The PDK used here is IHP SG13G2 with a modified .lib file: the timing, capacitance and power values were changed, while the .lef, .gds and wire RC files are unchanged. All results below are for the modified .lib, and differ from what the original PDK gives.

`config.mk`:
```
export PLATFORM = ihp-sg13g2
export DESIGN_NAME = ex_mdu_unit
export DESIGN_NICKNAME = d
export VERILOG_FILES = /design/src/rtl/ex_mdu_unit_pkg.sv /design/src/rtl/ex_mdu_datapath.sv /design/src/rtl/ex_mdu_unit.sv
export SDC_FILE = /design/constraint.sdc
export NUM_CORES = 1
export LEC_CHECK = 0
export ABC_AREA = 1
export BUFFER_PORTS_ARGS = -buffer_cell sg13g2_buf_4
export CAP_MARGIN = 20
export CORE_ASPECT_RATIO = 2
export CORE_MARGIN = 24
export CORE_UTILIZATION = 47
export CTS_CLUSTER_DIAMETER = 80
export CTS_CLUSTER_SIZE = 7
export DETAILED_ROUTE_END_ITERATION = 10
export GPL_TIMING_DRIVEN = 0
export LIB_FILES = /design/modified/sg13g2_stdcell_typ_1p20V_25C.lib
export PLACE_DENSITY_LB_ADDON = 0.2
export SKIP_CTS_REPAIR_TIMING = 1
export SLEW_MARGIN = 20
export SYNTH_ARGS = -nofsm -noshare
export SYNTH_HDL_FRONTEND = slang
export SYNTH_SLANG_ARGS = --single-unit
```
`constraint.sdc`:
```
create_clock -name clk -period 3.6 [get_ports clk]
set_clock_uncertainty 0.1 [all_clocks]
set_input_delay 0.18 -clock clk [delete_from_list [all_inputs] [get_ports clk]]
set_output_delay 0.18 -clock clk [all_outputs]
set_load 0.01 [all_outputs]
```
`src/rtl/ex_mdu_unit_pkg.sv`:
```
// Shared definitions for the execute-stage multiply/divide unit:
// function-field op codes, FSM state encoding and the divide-by-zero LO fill.
package ex_mdu_unit_pkg;

  localparam logic [5:0] OP_MFHI  = 6'h10;
  localparam logic [5:0] OP_MTHI  = 6'h11;
  localparam logic [5:0] OP_MFLO  = 6'h12;
  localparam logic [5:0] OP_MTLO  = 6'h13;
  localparam logic [5:0] OP_MULT  = 6'h18;
  localparam logic [5:0] OP_MULTU = 6'h19;
  localparam logic [5:0] OP_DIV   = 6'h1A;
  localparam logic [5:0] OP_DIVU  = 6'h1B;

  // LO after a divide by zero is all ones at any operand width
  localparam logic DIV0_LO_FILL = 1'b1;

  typedef enum logic [1:0] {
    ST_IDLE = 2'd0,
    ST_MUL  = 2'd1,
    ST_DIV  = 2'd2,
    ST_FIX  = 2'd3
  } mdu_state_t;

  function automatic logic is_muldiv(input logic [5:0] op);
    return (op == OP_MULT) || (op == OP_MULTU) || (op == OP_DIV) || (op == OP_DIVU);
  endfunction

endpackage

```
`src/rtl/ex_mdu_datapath.sv`:
```
// Radix-2 multiply/divide datapath: 2*WIDTH accumulator shift register,
// add/subtract step and the final sign-correction negators.
module ex_mdu_datapath #(
  parameter int WIDTH = 32
) (
  input  logic             clk,
  input  logic             load,
  input  logic             step,
  input  logic             op_div,
  input  logic             op_signed,
  input  logic             neg_main,
  input  logic             neg_rem,
  input  logic [WIDTH-1:0] rs,
  input  logic [WIDTH-1:0] rt,
  output logic [WIDTH-1:0] res_hi,
  output logic [WIDTH-1:0] res_lo
);

  function automatic logic [WIDTH-1:0] magnitude(input logic signed [WIDTH-1:0] v,
                                                 input logic is_signed);
    return (is_signed && v < 0) ? -v : v;
  endfunction

  logic [2*WIDTH-1:0] acc_p0, acc_next, prod_fix;
  logic [WIDTH-1:0]   dvsr_p0, rs_mag, rt_mag, trial;
  logic [WIDTH:0]     sum, part;
  logic               mode_div_p0;

  assign rs_mag = magnitude(rs, op_signed);
  assign rt_mag = magnitude(rt, op_signed);

  // Multiply: add multiplicand into the upper half when the multiplier LSB is set,
  // then shift right. Divide: shift the remainder left and keep the difference
  // when it does not borrow; a zero divisor therefore yields an all-ones quotient.
  always_comb begin
    sum      = {1'b0, acc_p0[2*WIDTH-1:WIDTH]} + {1'b0, dvsr_p0};
    part     = {acc_p0[2*WIDTH-1:WIDTH], acc_p0[WIDTH-1]};
    trial    = part[WIDTH-1:0] - dvsr_p0;
    acc_next = '0;
    if (mode_div_p0) begin
      if (part >= {1'b0, dvsr_p0}) acc_next = {trial, acc_p0[WIDTH-2:0], 1'b1};
      else                         acc_next = {acc_p0[2*WIDTH-2:0], 1'b0};
    end else begin
      if (acc_p0[0]) acc_next = {sum, acc_p0[WIDTH-1:1]};
      else           acc_next = {1'b0, acc_p0[2*WIDTH-1:1]};
    end
  end

  always_ff @(posedge clk) begin
    if (load) begin
      acc_p0      <= {{WIDTH{1'b0}}, (op_div ? rs_mag : rt_mag)};
      dvsr_p0     <= op_div ? rt_mag : rs_mag;
      mode_div_p0 <= op_div;
    end else if (step) begin
      acc_p0      <= acc_next;
    end
  end

  assign prod_fix = neg_main ? -acc_p0 : acc_p0;

  always_comb begin
    if (mode_div_p0) begin
      res_hi = neg_rem  ? -acc_p0[2*WIDTH-1:WIDTH] : acc_p0[2*WIDTH-1:WIDTH];
      res_lo = neg_main ? -acc_p0[WIDTH-1:0]       : acc_p0[WIDTH-1:0];
    end else begin
      res_hi = prod_fix[2*WIDTH-1:WIDTH];
      res_lo = prod_fix[WIDTH-1:0];
    end
  end

endmodule

```
`src/rtl/ex_mdu_unit.sv`:
```
// Execute-stage MIPS multiply/divide unit: owns HI/LO, sequences the iterative
// datapath, services MF/MT ops and interlocks the upstream pipeline.
module ex_mdu_unit
  import ex_mdu_unit_pkg::*;
#(
  parameter int WIDTH = 32
) (
  input  logic             clk,
  input  logic             reset,
  input  logic             valid_i,
  input  logic [5:0]       alu_op_i,
  input  logic [WIDTH-1:0] rs_data_i,
  input  logic [WIDTH-1:0] rt_data_i,
  input  logic             kill_i,
  output logic             stall_o,
  output logic             done_o,
  output logic [WIDTH-1:0] hi_o,
  output logic [WIDTH-1:0] lo_o,
  output logic [WIDTH-1:0] mf_data_o
);

  localparam int CNT_W = $clog2(WIDTH);

  mdu_state_t       state;
  logic [CNT_W-1:0] cnt;
  logic             neg_main, neg_rem, div0;
  logic             idle, accept, op_div, op_signed, step;
  logic [WIDTH-1:0] res_hi, res_lo;

  assign idle      = (state == ST_IDLE);
  assign accept    = valid_i & is_muldiv(alu_op_i) & idle & ~kill_i;
  assign op_div    = (alu_op_i == OP_DIV) || (alu_op_i == OP_DIVU);
  assign op_signed = (alu_op_i == OP_MULT) || (alu_op_i == OP_DIV);
  assign step      = (state == ST_MUL) || (state == ST_DIV);

  // Busy covers the MF/MT/MUL/DIV interlock; an issuing MUL/DIV also holds
  // its own slot for the accept cycle.
  assign stall_o = ~idle | (valid_i & is_muldiv(alu_op_i));

  always_comb begin
    mf_data_o = '0;
    if (idle && alu_op_i == OP_MFHI) mf_data_o = hi_o;
    if (idle && alu_op_i == OP_MFLO) mf_data_o = lo_o;
  end

  always_ff @(posedge clk or posedge reset) begin
    if (reset) begin
      state    <= ST_IDLE;
      cnt      <= '0;
      hi_o     <= '0;
      lo_o     <= '0;
      done_o   <= 1'b0;
      neg_main <= 1'b0;
      neg_rem  <= 1'b0;
      div0     <= 1'b0;
    end else begin
      done_o <= 1'b0;
      case (state)
        ST_IDLE: begin
          if (accept) begin
            state    <= op_div ? ST_DIV : ST_MUL;
            cnt      <= CNT_W'(WIDTH - 1);
            neg_main <= op_signed & (rs_data_i[WIDTH-1] ^ rt_data_i[WIDTH-1]);
            neg_rem  <= op_signed & op_div & rs_data_i[WIDTH-1];
            div0     <= op_div & (rt_data_i == '0);
          end else if (valid_i && !kill_i) begin
            if (alu_op_i == OP_MTHI) hi_o <= rs_data_i;
            if (alu_op_i == OP_MTLO) lo_o <= rs_data_i;
          end
        end
        ST_MUL, ST_DIV: begin
          if (kill_i)          state <= ST_IDLE;
          else if (cnt == '0)  state <= ST_FIX;
          else                 cnt   <= cnt - 1'b1;
        end
        ST_FIX: begin
          state <= ST_IDLE;
          if (!kill_i) begin
            hi_o   <= res_hi;
            lo_o   <= div0 ? {WIDTH{DIV0_LO_FILL}} : res_lo;
            done_o <= 1'b1;
          end
        end
        default: state <= ST_IDLE;
      endcase
    end
  end

  ex_mdu_datapath #(.WIDTH(WIDTH)) u_datapath (
    .clk       (clk),
    .load      (accept),
    .step      (step),
    .op_div    (op_div),
    .op_signed (op_signed),
    .neg_main  (neg_main),
    .neg_rem   (neg_rem),
    .rs        (rs_data_i),
    .rt        (rt_data_i),
    .res_hi    (res_hi),
    .res_lo    (res_lo)
  );

endmodule

```
`ihp-sg13g2_excerpts/config.mk`:
```
# Some lines of ihp-sg13g2/config.mk
# A value set with ?= is a default, which the design's own settings replace.
export DONT_USE_CELLS += \
sg13g2_lgcp_1 \
sg13g2_sighold \
sg13g2_slgcp_1 \
sg13g2_dfrbp_2
export IO_PLACER_V ?= Metal2
export IO_PLACER_H ?= Metal3
export CORE_MARGIN ?= 17.5
export PLACE_DENSITY ?= 0.65
export MIN_ROUTING_LAYER    ?= Metal2
export MAX_ROUTING_LAYER    ?= Metal5
```
`ihp-sg13g2_excerpts/tech.lef`:
```
# Some lines of ihp-sg13g2/lef/sg13g2_tech.lef
LAYER Metal2
  TYPE ROUTING ;
  DIRECTION VERTICAL ;
  PITCH 0.48 ;
  WIDTH 0.20 ;
END Metal2
LAYER Metal3
  TYPE ROUTING ;
  DIRECTION HORIZONTAL ;
  PITCH 0.42 ;
  WIDTH 0.20 ;
END Metal3
LAYER Metal4
  TYPE ROUTING ;
  DIRECTION VERTICAL ;
  PITCH 0.48 ;
  WIDTH 0.20 ;
END Metal4
LAYER Metal5
  TYPE ROUTING ;
  DIRECTION HORIZONTAL ;
  PITCH 0.42 ;
  WIDTH 0.20 ;
END Metal5
# Some lines of ihp-sg13g2/lef/sg13g2_stdcell.lef
SITE CoreSite
  CLASS CORE ;
  SIZE 0.48 BY 3.78 ;
END CoreSite
```
`ihp-sg13g2_excerpts/setRC.tcl`:
```
# Some lines of ihp-sg13g2/setRC.tcl
# Resistance in kohm and capacitance in pF, per um of wire. Final timing uses extracted values instead.
set_layer_rc -layer Metal2 -resistance 2.53519E-03 -capacitance 1.69121E-04
set_layer_rc -layer Metal3 -resistance 1.54329E-03 -capacitance 1.82832E-04
set_layer_rc -layer Metal4 -resistance 6.31424E-04 -capacitance 1.66454E-04
set_layer_rc -layer Metal5 -resistance 6.84051E-04 -capacitance 8.57431E-05
set_wire_rc -signal -resistance 2.07259E-03 -capacitance 1.73072E-04
set_wire_rc -clock -resistance 2.48603E-03 -capacitance 1.44812E-04
```
`ihp-sg13g2_excerpts/modified/cells.lib`:
```
/* Modified .lib (not the original IHP SG13G2 values) */
/* An excerpt, not the whole library; the values are the modified ones that the flow read. It holds,
   for a selection of cell families, the type with the most instances after synthesis. Some cells of
   the worst setup path after synthesis are included. Some of that path's arcs have their delay
   table, with only the index points near the path's slews and loads. The other tables are samples,
   cut to their first index points. Other cells, attributes and tables are omitted. */
/* /design/modified/sg13g2_stdcell_typ_1p20V_25C.lib (modified) */
library (sg13g2_stdcell_typ_1p20V_25C) {
  delay_model : table_lookup;
  capacitive_load_unit (1,pf);
  leakage_power_unit : "1pW";
  time_unit : "1ns";
  voltage_unit : "1V";
  nom_voltage : 1.2;
  power_lut_template (POWER_7x7ds1) {
    variable_1 : input_transition_time;
    variable_2 : total_output_net_capacitance;
  }
  lu_table_template (TIMING_DELAY_7x7ds1) {
    variable_1 : input_net_transition;
    variable_2 : total_output_net_capacitance;
  }
  power_lut_template (passive_POWER_7x1ds1) {
    variable_1 : input_transition_time;
  }
  cell (sg13g2_a21oi_1) {
    area : 9.072;
    cell_leakage_power : 67.5414;
    pin (Y) {
      direction : "output";
      function : "!((A1*A2)+B1)";
      timing () {
        related_pin : "A1";
        timing_sense : negative_unate;
        timing_type : combinational;
        cell_rise (TIMING_DELAY_7x7ds1) {
          index_1 ("0.0186, 0.0966, 0.174");
          index_2 ("0.001, 0.0234, 0.039");
          values ( \
            "0.0262697, 0.100074, 0.150492", \
            "0.0406828, 0.118251, 0.168907", \
            "0.0485725, 0.133533, 0.184834" \
          );
        }
      }
      internal_power () {
        related_pin : "B1";
        rise_power (POWER_7x7ds1) {
          index_1 ("0.0186, 0.0966, 0.174");
          index_2 ("0.001, 0.0234, 0.039");
          values ( \
            "0.00257959, 0.00309428, 0.0030468", \
            "0.00251122, 0.00280801, 0.00286326", \
            "0.00268836, 0.00271996, 0.0027884" \
          );
        }
      }
    }
    pin (A1) {
      direction : "input";
      capacitance : 0.00355643;
      rise_capacitance : 0.00352339;
      fall_capacitance : 0.00358947;
    }
    pin (A2) {
      direction : "input";
      capacitance : 0.0035984;
      rise_capacitance : 0.00365307;
      fall_capacitance : 0.00354373;
    }
    pin (B1) {
      direction : "input";
      capacitance : 0.00339638;
      rise_capacitance : 0.00347958;
      fall_capacitance : 0.00331319;
    }
  }
  cell (sg13g2_and2_1) {
    area : 9.072;
    cell_leakage_power : 49.5396;
    pin (X) {
      direction : "output";
      function : "(A*B)";
      timing () {
        related_pin : "A";
        timing_sense : positive_unate;
        timing_type : combinational;
        cell_rise (TIMING_DELAY_7x7ds1) {
          index_1 ("0.0186, 0.0966, 0.174");
          index_2 ("0.001, 0.0234");
          values ( \
            "0.0590048, 0.120223", \
            "0.0876536, 0.149738", \
            "0.106454, 0.169274" \
          );
        }
      }
    }
    pin (A) {
      direction : "input";
      capacitance : 0.0029748;
      rise_capacitance : 0.00297691;
      fall_capacitance : 0.00297267;
    }
    pin (B) {
      direction : "input";
      capacitance : 0.00296726;
      rise_capacitance : 0.00302971;
      fall_capacitance : 0.00290481;
    }
  }
  cell (sg13g2_buf_1) {
    area : 7.2576;
    cell_leakage_power : 44.1268;
    pin (X) {
      direction : "output";
      function : "A";
    }
    pin (A) {
      direction : "input";
      capacitance : 0.0027387;
      rise_capacitance : 0.0027742;
      fall_capacitance : 0.0027032;
    }
  }
  cell (sg13g2_buf_8) {
    area : 23.5872;
    pin (X) {
      direction : "output";
      function : "A";
      timing () {
        related_pin : "A";
        timing_sense : positive_unate;
        timing_type : combinational;
        cell_fall (TIMING_DELAY_7x7ds1) {
          index_1 ("0.0186, 0.0966, 0.174");
          index_2 ("0.001, 0.1872");
          values ( \
            "0.0359333, 0.0732929", \
            "0.0571129, 0.0951621", \
            "0.0712141, 0.110497" \
          );
        }
      }
    }
    pin (A) {
      direction : "input";
      capacitance : 0.0103646;
      rise_capacitance : 0.0105377;
      fall_capacitance : 0.0101915;
    }
  }
  cell (sg13g2_dfrbpq_1) {
    area : 48.9888;
    cell_leakage_power : 178.681;
    pin (Q) {
      direction : "output";
      function : "IQ";
      timing () {
        related_pin : "CLK";
        timing_sense : non_unate;
        timing_type : rising_edge;
        cell_fall (TIMING_DELAY_7x7ds1) {
          index_1 ("0.0186, 0.0966");
          index_2 ("0.001, 0.0234");
          values ( \
            "0.107999, 0.146383", \
            "0.134326, 0.172797" \
          );
        }
      }
    }
    pin (CLK) {
      direction : "input";
      capacitance : 0.00268659;
      rise_capacitance : 0.00288027;
      fall_capacitance : 0.00246063;
      internal_power () {
        rise_power (passive_POWER_7x1ds1) {
          index_1 ("0.0186, 0.0966");
          values ( \
            "0.017233, 0.0166304" \
          );
        }
      }
    }
    pin (D) {
      direction : "input";
      capacitance : 0.00137703;
      rise_capacitance : 0.00136724;
      fall_capacitance : 0.00138683;
    }
    pin (RESET_B) {
      direction : "input";
      capacitance : 0.00493406;
      rise_capacitance : 0.00494369;
      fall_capacitance : 0.00492603;
    }
    ff (IQ,IQN) {
      clear : "RESET_B'";
      clocked_on : "CLK";
      next_state : "D";
    }
  }
  cell (sg13g2_inv_1) {
    area : 5.4432;
    cell_leakage_power : 40.322;
    pin (Y) {
      direction : "output";
      function : "!(A)";
    }
    pin (A) {
      direction : "input";
      capacitance : 0.00407178;
      rise_capacitance : 0.00414526;
      fall_capacitance : 0.00399831;
    }
  }
  cell (sg13g2_inv_2) {
    area : 7.2576;
    pin (Y) {
      direction : "output";
      function : "!(A)";
      timing () {
        related_pin : "A";
        timing_sense : negative_unate;
        timing_type : combinational;
        cell_fall (TIMING_DELAY_7x7ds1) {
          index_1 ("0.0186, 0.0966");
          index_2 ("0.001, 0.0468");
          values ( \
            "0.00917048, 0.0379835", \
            "0.0181356, 0.062142" \
          );
        }
      }
    }
    pin (A) {
      direction : "input";
      capacitance : 0.00805833;
      rise_capacitance : 0.00820249;
      fall_capacitance : 0.00791416;
    }
  }
  cell (sg13g2_nand2_1) {
    area : 7.2576;
    cell_leakage_power : 51.1847;
    pin (Y) {
      direction : "output";
      function : "!(A*B)";
      timing () {
        related_pin : "A";
        timing_sense : negative_unate;
        timing_type : combinational;
        cell_rise (TIMING_DELAY_7x7ds1) {
          index_1 ("0.0186, 0.0966, 0.174");
          index_2 ("0.001, 0.0234");
          values ( \
            "0.0195375, 0.0746999", \
            "0.0375868, 0.111381", \
            "0.0465942, 0.140445" \
          );
        }
      }
    }
    pin (A) {
      direction : "input";
      capacitance : 0.00288593;
      rise_capacitance : 0.00292764;
      fall_capacitance : 0.00284422;
    }
    pin (B) {
      direction : "input";
      capacitance : 0.00297812;
      rise_capacitance : 0.00309603;
      fall_capacitance : 0.0028602;
    }
  }
  cell (sg13g2_nor2_1) {
    area : 7.2576;
    cell_leakage_power : 43.1202;
    pin (Y) {
      direction : "output";
      function : "!(A+B)";
      timing () {
        related_pin : "B";
        timing_sense : negative_unate;
        timing_type : combinational;
        cell_fall (TIMING_DELAY_7x7ds1) {
          index_1 ("0.0186, 0.0966");
          index_2 ("0.001, 0.0234, 0.039");
          values ( \
            "0.01075, 0.0361329, 0.0530234", \
            "0.0211663, 0.0586927, 0.0770236" \
          );
        }
      }
      internal_power () {
        related_pin : "B";
        rise_power (POWER_7x7ds1) {
          index_1 ("0.0186, 0.0966");
          index_2 ("0.001, 0.0234");
          values ( \
            "0.00279114, 0.00331319", \
            "0.0026869, 0.0029967" \
          );
        }
      }
    }
    pin (A) {
      direction : "input";
      capacitance : 0.00316231;
      rise_capacitance : 0.00313267;
      fall_capacitance : 0.00319195;
    }
    pin (B) {
      direction : "input";
      capacitance : 0.00303582;
      rise_capacitance : 0.00311248;
      fall_capacitance : 0.00295915;
    }
  }
  cell (sg13g2_nor2_2) {
    area : 10.8864;
    pin (Y) {
      direction : "output";
      function : "!(A+B)";
      timing () {
        related_pin : "B";
        timing_sense : negative_unate;
        timing_type : combinational;
        cell_fall (TIMING_DELAY_7x7ds1) {
          index_1 ("0.0186, 0.0966");
          index_2 ("0.001, 0.0234, 0.039");
          values ( \
            "0.00968098, 0.0233291, 0.0318769", \
            "0.0189303, 0.0426544, 0.0536256" \
          );
        }
      }
    }
    pin (A) {
      direction : "input";
      capacitance : 0.00603545;
      rise_capacitance : 0.0059879;
      fall_capacitance : 0.006083;
    }
    pin (B) {
      direction : "input";
      capacitance : 0.00582849;
      rise_capacitance : 0.00598116;
      fall_capacitance : 0.00567581;
    }
  }
  cell (sg13g2_nor4_1) {
    area : 10.8864;
    pin (Y) {
      direction : "output";
      function : "!(A+B+C+D)";
      timing () {
        related_pin : "D";
        timing_sense : negative_unate;
        timing_type : combinational;
        cell_rise (TIMING_DELAY_7x7ds1) {
          index_1 ("0.0186, 0.0966");
          index_2 ("0.001, 0.0234");
          values ( \
            "0.0349284, 0.166935", \
            "0.0469128, 0.179418" \
          );
        }
      }
    }
    pin (A) {
      direction : "input";
      capacitance : 0.00310622;
      rise_capacitance : 0.0030705;
      fall_capacitance : 0.00314193;
    }
    pin (B) {
      direction : "input";
      capacitance : 0.00312312;
      rise_capacitance : 0.00311362;
      fall_capacitance : 0.0031326;
    }
    pin (C) {
      direction : "input";
      capacitance : 0.00309122;
      rise_capacitance : 0.00310562;
      fall_capacitance : 0.00307682;
    }
    pin (D) {
      direction : "input";
      capacitance : 0.00294589;
      rise_capacitance : 0.00304144;
      fall_capacitance : 0.00285036;
    }
  }
  cell (sg13g2_o21ai_1) {
    area : 9.072;
    cell_leakage_power : 44.324;
    pin (Y) {
      direction : "output";
      function : "!((A1+A2)*B1)";
      timing () {
        related_pin : "A1";
        timing_sense : negative_unate;
        timing_type : combinational;
        cell_rise (TIMING_DELAY_7x7ds1) {
          index_1 ("0.0186, 0.0966");
          index_2 ("0.001, 0.0234");
          values ( \
            "0.0380997, 0.127467", \
            "0.0543485, 0.145938" \
          );
        }
      }
    }
    pin (A1) {
      direction : "input";
      capacitance : 0.00424815;
      rise_capacitance : 0.00436487;
      fall_capacitance : 0.00413144;
    }
    pin (A2) {
      direction : "input";
      capacitance : 0.00420916;
      rise_capacitance : 0.0044447;
      fall_capacitance : 0.00397361;
    }
    pin (B1) {
      direction : "input";
      capacitance : 0.00404413;
      rise_capacitance : 0.00415752;
      fall_capacitance : 0.00393075;
    }
  }
  cell (sg13g2_or2_1) {
    area : 9.072;
    cell_leakage_power : 75.8307;
    pin (X) {
      direction : "output";
      function : "(A+B)";
      timing () {
        related_pin : "A";
        timing_sense : positive_unate;
        timing_type : combinational;
        cell_rise (TIMING_DELAY_7x7ds1) {
          index_1 ("0.0186, 0.0966");
          index_2 ("0.001, 0.0234, 0.039");
          values ( \
            "0.0411477, 0.0893089, 0.121015", \
            "0.0682772, 0.11682, 0.148565" \
          );
        }
      }
    }
    pin (A) {
      direction : "input";
      capacitance : 0.00259219;
      rise_capacitance : 0.00258227;
      fall_capacitance : 0.0026021;
    }
    pin (B) {
      direction : "input";
      capacitance : 0.00241198;
      rise_capacitance : 0.00246641;
      fall_capacitance : 0.00235753;
    }
  }
  cell (sg13g2_tiehi) {
    area : 7.2576;
    cell_leakage_power : 42.9689;
    pin (L_HI) {
      direction : "output";
      function : "1";
    }
  }
  cell (sg13g2_xnor2_1) {
    area : 14.5152;
    cell_leakage_power : 118.808;
    pin (Y) {
      direction : "output";
      function : "!(A^B)";
      timing () {
        related_pin : "A";
        timing_sense : non_unate;
        timing_type : combinational;
        cell_rise (TIMING_DELAY_7x7ds1) {
          index_1 ("0.0186, 0.0966, 0.174");
          index_2 ("0.001, 0.0234, 0.039");
          values ( \
            "0.0505884, 0.173366, 0.257003", \
            "0.0762022, 0.203282, 0.287257", \
            "0.0921139, 0.229121, 0.313822" \
          );
        }
      }
    }
    pin (A) {
      direction : "input";
      capacitance : 0.00719589;
      rise_capacitance : 0.00723837;
      fall_capacitance : 0.00715341;
    }
    pin (B) {
      direction : "input";
      capacitance : 0.00651304;
      rise_capacitance : 0.0065403;
      fall_capacitance : 0.00648577;
    }
  }
}
```
# results with the modified .lib
Use of the excerpt's cells after synthesis
{ "synth_cells_by_type": {"columns": ["cell", "n", "total_area_um2"], "rows": [
  ["nor2_1", 769, 5581.1],
  ["inv_1", 486, 2645.4],
  ["a21oi_1", 342, 3102.6],
  ["dfrbpq_1", 172, 8426.1],
  ["buf_1", 119, 863.7],
  ["xnor2_1", 36, 522.5],
  ["buf_8", 25, 589.7],
  ["inv_2", 22, 159.7],
  ["nand2_1", 22, 159.7],
  ["nor2_2", 20, 217.7],
  ["nor4_1", 20, 217.7],
  ["and2_1", 11, 99.8],
  ["o21ai_1", 9, 81.6],
  ["or2_1", 1, 9.1],
  ["tiehi", 1, 7.3],
  ["other types (19)", 612, 6460.9],
  ["all cells", 2667, 29144.6]
]} }

Slew, load and delay along the worst setup path after synthesis
OpenSTA, ideal clock, no wires.
{ "synth_path_start": {"kind": "register -> register", "launch_clk_at_ns": 0.0000} }
{ "synth_arcs": {"columns": ["cell", "arc", "edge_in_out", "input_transition_ns", "load_pF", "arc_delay_ns", "out_arrival_ns"], "rows": [
  ["dfrbpq_1", "CLK -> Q", "rise -> fall", 0.0000, 0.0203, 0.1348, 0.1348],
  ["buf_16", "A -> X", "fall -> fall", 0.0488, 0.0234, 0.0465, 0.1812],
  ["nor3_2", "B -> Y", "fall -> rise", 0.0122, 0.0148, 0.0609, 0.2421],
  ["inv_2", "A -> Y", "rise -> fall", 0.0629, 0.0092, 0.0210, 0.2631],
  ["nor3_2", "C -> Y", "fall -> rise", 0.0147, 0.0113, 0.0449, 0.3080],
  ["inv_2", "A -> Y", "rise -> fall", 0.0528, 0.0093, 0.0195, 0.3275],
  ["nor2_2", "B -> Y", "fall -> rise", 0.0138, 0.0113, 0.0298, 0.3573],
  ["inv_2", "A -> Y", "rise -> fall", 0.0322, 0.0122, 0.0184, 0.3757],
  ["nor3_2", "C -> Y", "fall -> rise", 0.0142, 0.0113, 0.0448, 0.4206],
  ["inv_2", "A -> Y", "rise -> fall", 0.0524, 0.0093, 0.0194, 0.4400],
  ["nor2_2", "B -> Y", "fall -> rise", 0.0138, 0.0113, 0.0298, 0.4698],
  ["inv_2", "A -> Y", "rise -> fall", 0.0322, 0.0122, 0.0184, 0.4882],
  ["(+29 left out)", null, null, null, null, null, null],
  ["inv_2", "A -> Y", "rise -> fall", 0.0322, 0.0093, 0.0164, 1.3342],
  ["nor2_2", "B -> Y", "fall -> rise", 0.0120, 0.0097, 0.0272, 1.3614],
  ["nor2_1", "B -> Y", "rise -> fall", 0.0279, 0.0102, 0.0230, 1.3844],
  ["buf_8", "A -> X", "fall -> fall", 0.0209, 0.0397, 0.0443, 1.4288],
  ["nor2_2", "B -> Y", "fall -> rise", 0.0173, 0.0148, 0.0356, 1.4644],
  ["inv_2", "A -> Y", "rise -> fall", 0.0383, 0.0115, 0.0189, 1.4833],
  ["nor3_2", "C -> Y", "fall -> rise", 0.0142, 0.0264, 0.0782, 1.5616],
  ["inv_4", "A -> Y", "rise -> fall", 0.0972, 0.0204, 0.0265, 1.5881],
  ["nor4_1", "D -> Y", "fall -> rise", 0.0184, 0.0060, 0.0642, 1.6523],
  ["nor3_2", "B -> Y", "rise -> fall", 0.0795, 0.0057, 0.0266, 1.6789],
  ["nor2b_2", "A -> Y", "fall -> rise", 0.0162, 0.0060, 0.0220, 1.7008],
  ["nor2_2", "B -> Y", "rise -> fall", 0.0215, 0.0014, 0.0103, 1.7111]
]} }
{ "synth_path_end": {"t_arrival_ns": 1.7111, "required_ns": 3.4205, "path_slack_ns": 1.7094} }

# results with the modified .lib
==> reports/qor.txt <==
Hold Crit Depth - 3
Worst slew pin tran - 0.389 ns
Post-synthesis sequential area ratio - 28.9%
Die Wd - 224 um
Clock-pin slew on the worst setup and hold paths - 0.01 ns
Leakage - 1180 nW
Pwr dens - 431 nW/um2
Via density - 6.52
CTS H-tree depth - 5
Placer Congestion - 0.602
Avg WL per Cell - 35.5 um
Post-synth cell types - 34
Num CTS Buffers - 49
Placed cell count - 3055
Final period util - 69.2%
Iter 0 DRT Violations - 1973
Layout area overhead - 21.9%
Die Ht - 400 um
Worst EP arrival - 2.48 ns
Most used cell along the critical path - nor2b_1
Row count - 92
Fin crit period - 2.49 ns
Fin. Hold Viols - 0
Maximum vdd drop - 20200 uV
Critical path endpoint category - flip-flop
Clk sinks - 172
Status - finished with violations
Final TNS setup - 0 ns
Clock Tree Buf Depth - 3
Slew HR - 84.5%
CP max stage delay - 0.18 ns
Yosys top cell by area - dfrbpq_1
Tapcells - 0
Root buffer cell - buf_16
Max-fanout violation count - 1
Failing checks - fanout limit
Post-detail-place hpwl - 95200 um
ANT cells - 0
#FFs+latches synth - 172
Crit-path max FO - 8
Hold Crit Start - rs_data_i[23]
Startpoint Class - flip-flop
Endpoints failing setup - 0
Number of global-route vias before repair - 18559
CTS tree - built
WS Path Type - flip-flop to flip-flop
Max Cap Viol - 0
Final-stage net count - 3185
Die area - 89700 um2
Initial Util - 47.7%
Reg2Reg Launch Point - u_datapath.dvsr_p0[0]$_DFFE_PP_
Synthesized cell area - 29100 um2
Yosys top cell area share - 28.9%
Share of cells above drive strength 1 - 10.4%
Max frequency - 0.402 GHz
Total number of vias - 20342
Drt first pass iters - 5
Hold Path End - hi_o[23]$_DFFE_PP0P_
Worst path slowest cell - dfrbpq_1
Worst r2r dst - u_datapath.acc_p0[49]$_SDFFE_PP0P_
Post-Syn Instances - 2667
Remaining Overflow, GRT - 0
IO Count - 172
Number of synthesis warnings - 1
Largest net degree at the start of global routing - 17
PortBufs - 164
RSZ-0062 raised after global routing - false
Total wire length - 111000 um
Post-DRT Antenna Nets - 0
GRT Resource Usage Total - 16.1%
Fin cells - 3121
Post-Syn Area per Cell - 10.9 um2
Reg2Reg Depth - 45
Synth top area cells - dfrbpq_1 29%, nor2_1 19%, a21oi_1 11%
Drt drc - 0
Req. time, crit path - 3.59 ns
First-pass GRT wire length - 154000 um
Core region area - 61100 um2
Max-slew violation count - 0
Initial antenna violation count - 0
Worst hold path type - input pin to flip-flop
Clock latency on the worst-skew pair - 0.17 ns
R2r setup slk - 1.11 ns
[cell type report]
cell class	count	area [um2]
clock buffer	61	2310
buffer	170	1820
inverter	511	2840
multi-input combinational	1813	16100
sequential	172	8430
timing repair buffer	297	3390
tie	97	704
fill	3596	25500
[flip-flops by register name (all words and copies together) (netlist names)]
name	count
cnt	5
done_o	1
hi_o	32
neg_rem	1
state	2
lo_o	32
neg_main	1
div0	1
u_datapath.mode_div_p0	1
u_datapath.dvsr_p0	32
u_datapath.acc_p0	64
[where the power goes]
| part | total [mW] | switching, mW | internal, mW |
|---|---|---|---|
| combinational | 5.73 | 3.34 | 2.40 |
| sequential | 6.23 | 0.511 | 5.71 |
| clock | 3.38 | 0.893 | 2.48 |
[Yosys cell counts, drive strengths merged]
cell           n
nand3          7
a221oi        37
dfrbpq       172
xor2          30
a21o          22
tiehi          1
nor3         264
nand3b         1
xnor2         36
a21oi        342
inv          511
nor2b        116
or2            1
and3           2
and2          11
dlygate4sd2    4
nand4          2
nand2         23
nor4          20
buf          166
nor2         789
nand2b         1
o21ai          9
a22oi        100
[cells in the final DEF, fill, tap and decap left out, types with 2 or more instances in the layout]
master         netlist  layout
buf_16               1      50
buf_8               25      25
and2_1              11      11
nor3_2              17      17
dfrbpq_1           172     172
buf_4               14     178
xor2_1              30      30
inv_4                3       3
nor2_2              20      20
inv_1              486     486
nand2_1             22      22
xnor2_1             36      36
nor2b_2              2       2
dlygate4sd2_1        4       4
inv_2               22      22
a21oi_1            342     342
nor2b_1            114     114
tiehi                1      97
nand4_1              2       2
o21ai_1              9       9
a221oi_1            37      37
buf_2                7       7
nor4_1              20      20
buf_1              119     259
a22oi_1            100     100
nand3_1              7       7
a21o_1              22      22
dlygate4sd3_1        0       5
and3_1               2       2
nor3_1             247     247
nor2_1             769     769
[logic make-up (layout without fill, tap and decap cells)]
kind of cell / count (synthesis) / count (layout) / synth area share, %
and+or+nand+nor: 1237 / 1237 / 34.3
buffers and inverters: 681 / 1039 / 16.0
AOI/OAI and AO/OA: 510 / 510 / 17.4
DFF: 172 / 172 / 28.9
xor gates and xnor gates: 66 / 66 / 3.29
other: 1 / 97 / 0.0249
[worst max-delay path, delay by kind of cell (launching register included)]
kind / cells / cell delay, ns
flops: 1 / 0.18
simple gates: 37 / 1.44
buf+inv: 7 / 0.59
compound gates: 1 / 0.08
[metal layers]
| metal | GRT usage, % | wire length (um) | vias to the layer above |
|---|---|---|---|
| Metal1 | - | - | 9393 |
| Metal2 | 38.7 | 47800 | 9249 |
| Metal3 | 18.4 | 36300 | 1657 |
| Metal4 | 10.9 | 26200 | 43 |
| Metal5 | 0 | 278 | - |
[worst max-delay path by stage]
stage / start / end / slack, ns / cells after the start
6_report: u_datapath.dvsr_p0[0]$_DFFE_PP_ / u_datapath.acc_p0[49]$_SDFFE_PP0P_ / 1.11 / 45
2_1_floorplan: u_datapath.acc_p0[1]$_DFFE_PP_ / hi_o[25]$_DFFE_PP0P_ / 1.71 / 52
5_1_grt: u_datapath.dvsr_p0[0]$_DFFE_PP_ / u_datapath.acc_p0[49]$_SDFFE_PP0P_ / 0.94 / 45
3_5_place_dp: u_datapath.dvsr_p0[0]$_DFFE_PP_ / u_datapath.acc_p0[46]$_SDFFE_PP0P_ / 1.15 / 45
3_3_place_gp: u_datapath.acc_p0[1]$_DFFE_PP_ / hi_o[21]$_DFFE_PP0P_ / 1.38 / 51
4_1_cts: u_datapath.dvsr_p0[0]$_DFFE_PP_ / u_datapath.acc_p0[49]$_SDFFE_PP0P_ / 1.15 / 45
[through the flow]
step	util, %	hold WS [ns]	worst slack (ns)	area, um2	total power [mW]
2_1_floorplan	-	0.0824	1.71	29800	9.68
3_3_place_gp	52.7	0.0941	1.38	32200	11.6
3_5_place_dp	54.3	0.0971	1.15	33200	11.8
4_1_cts	58.0	-0.0618	1.15	35500	15.2
5_1_grt	58.2	0.00250	0.940	35500	15.9
6_report	58.2	0.0450	1.11	35500	15.3
Power figures use the tool's default switching activity.
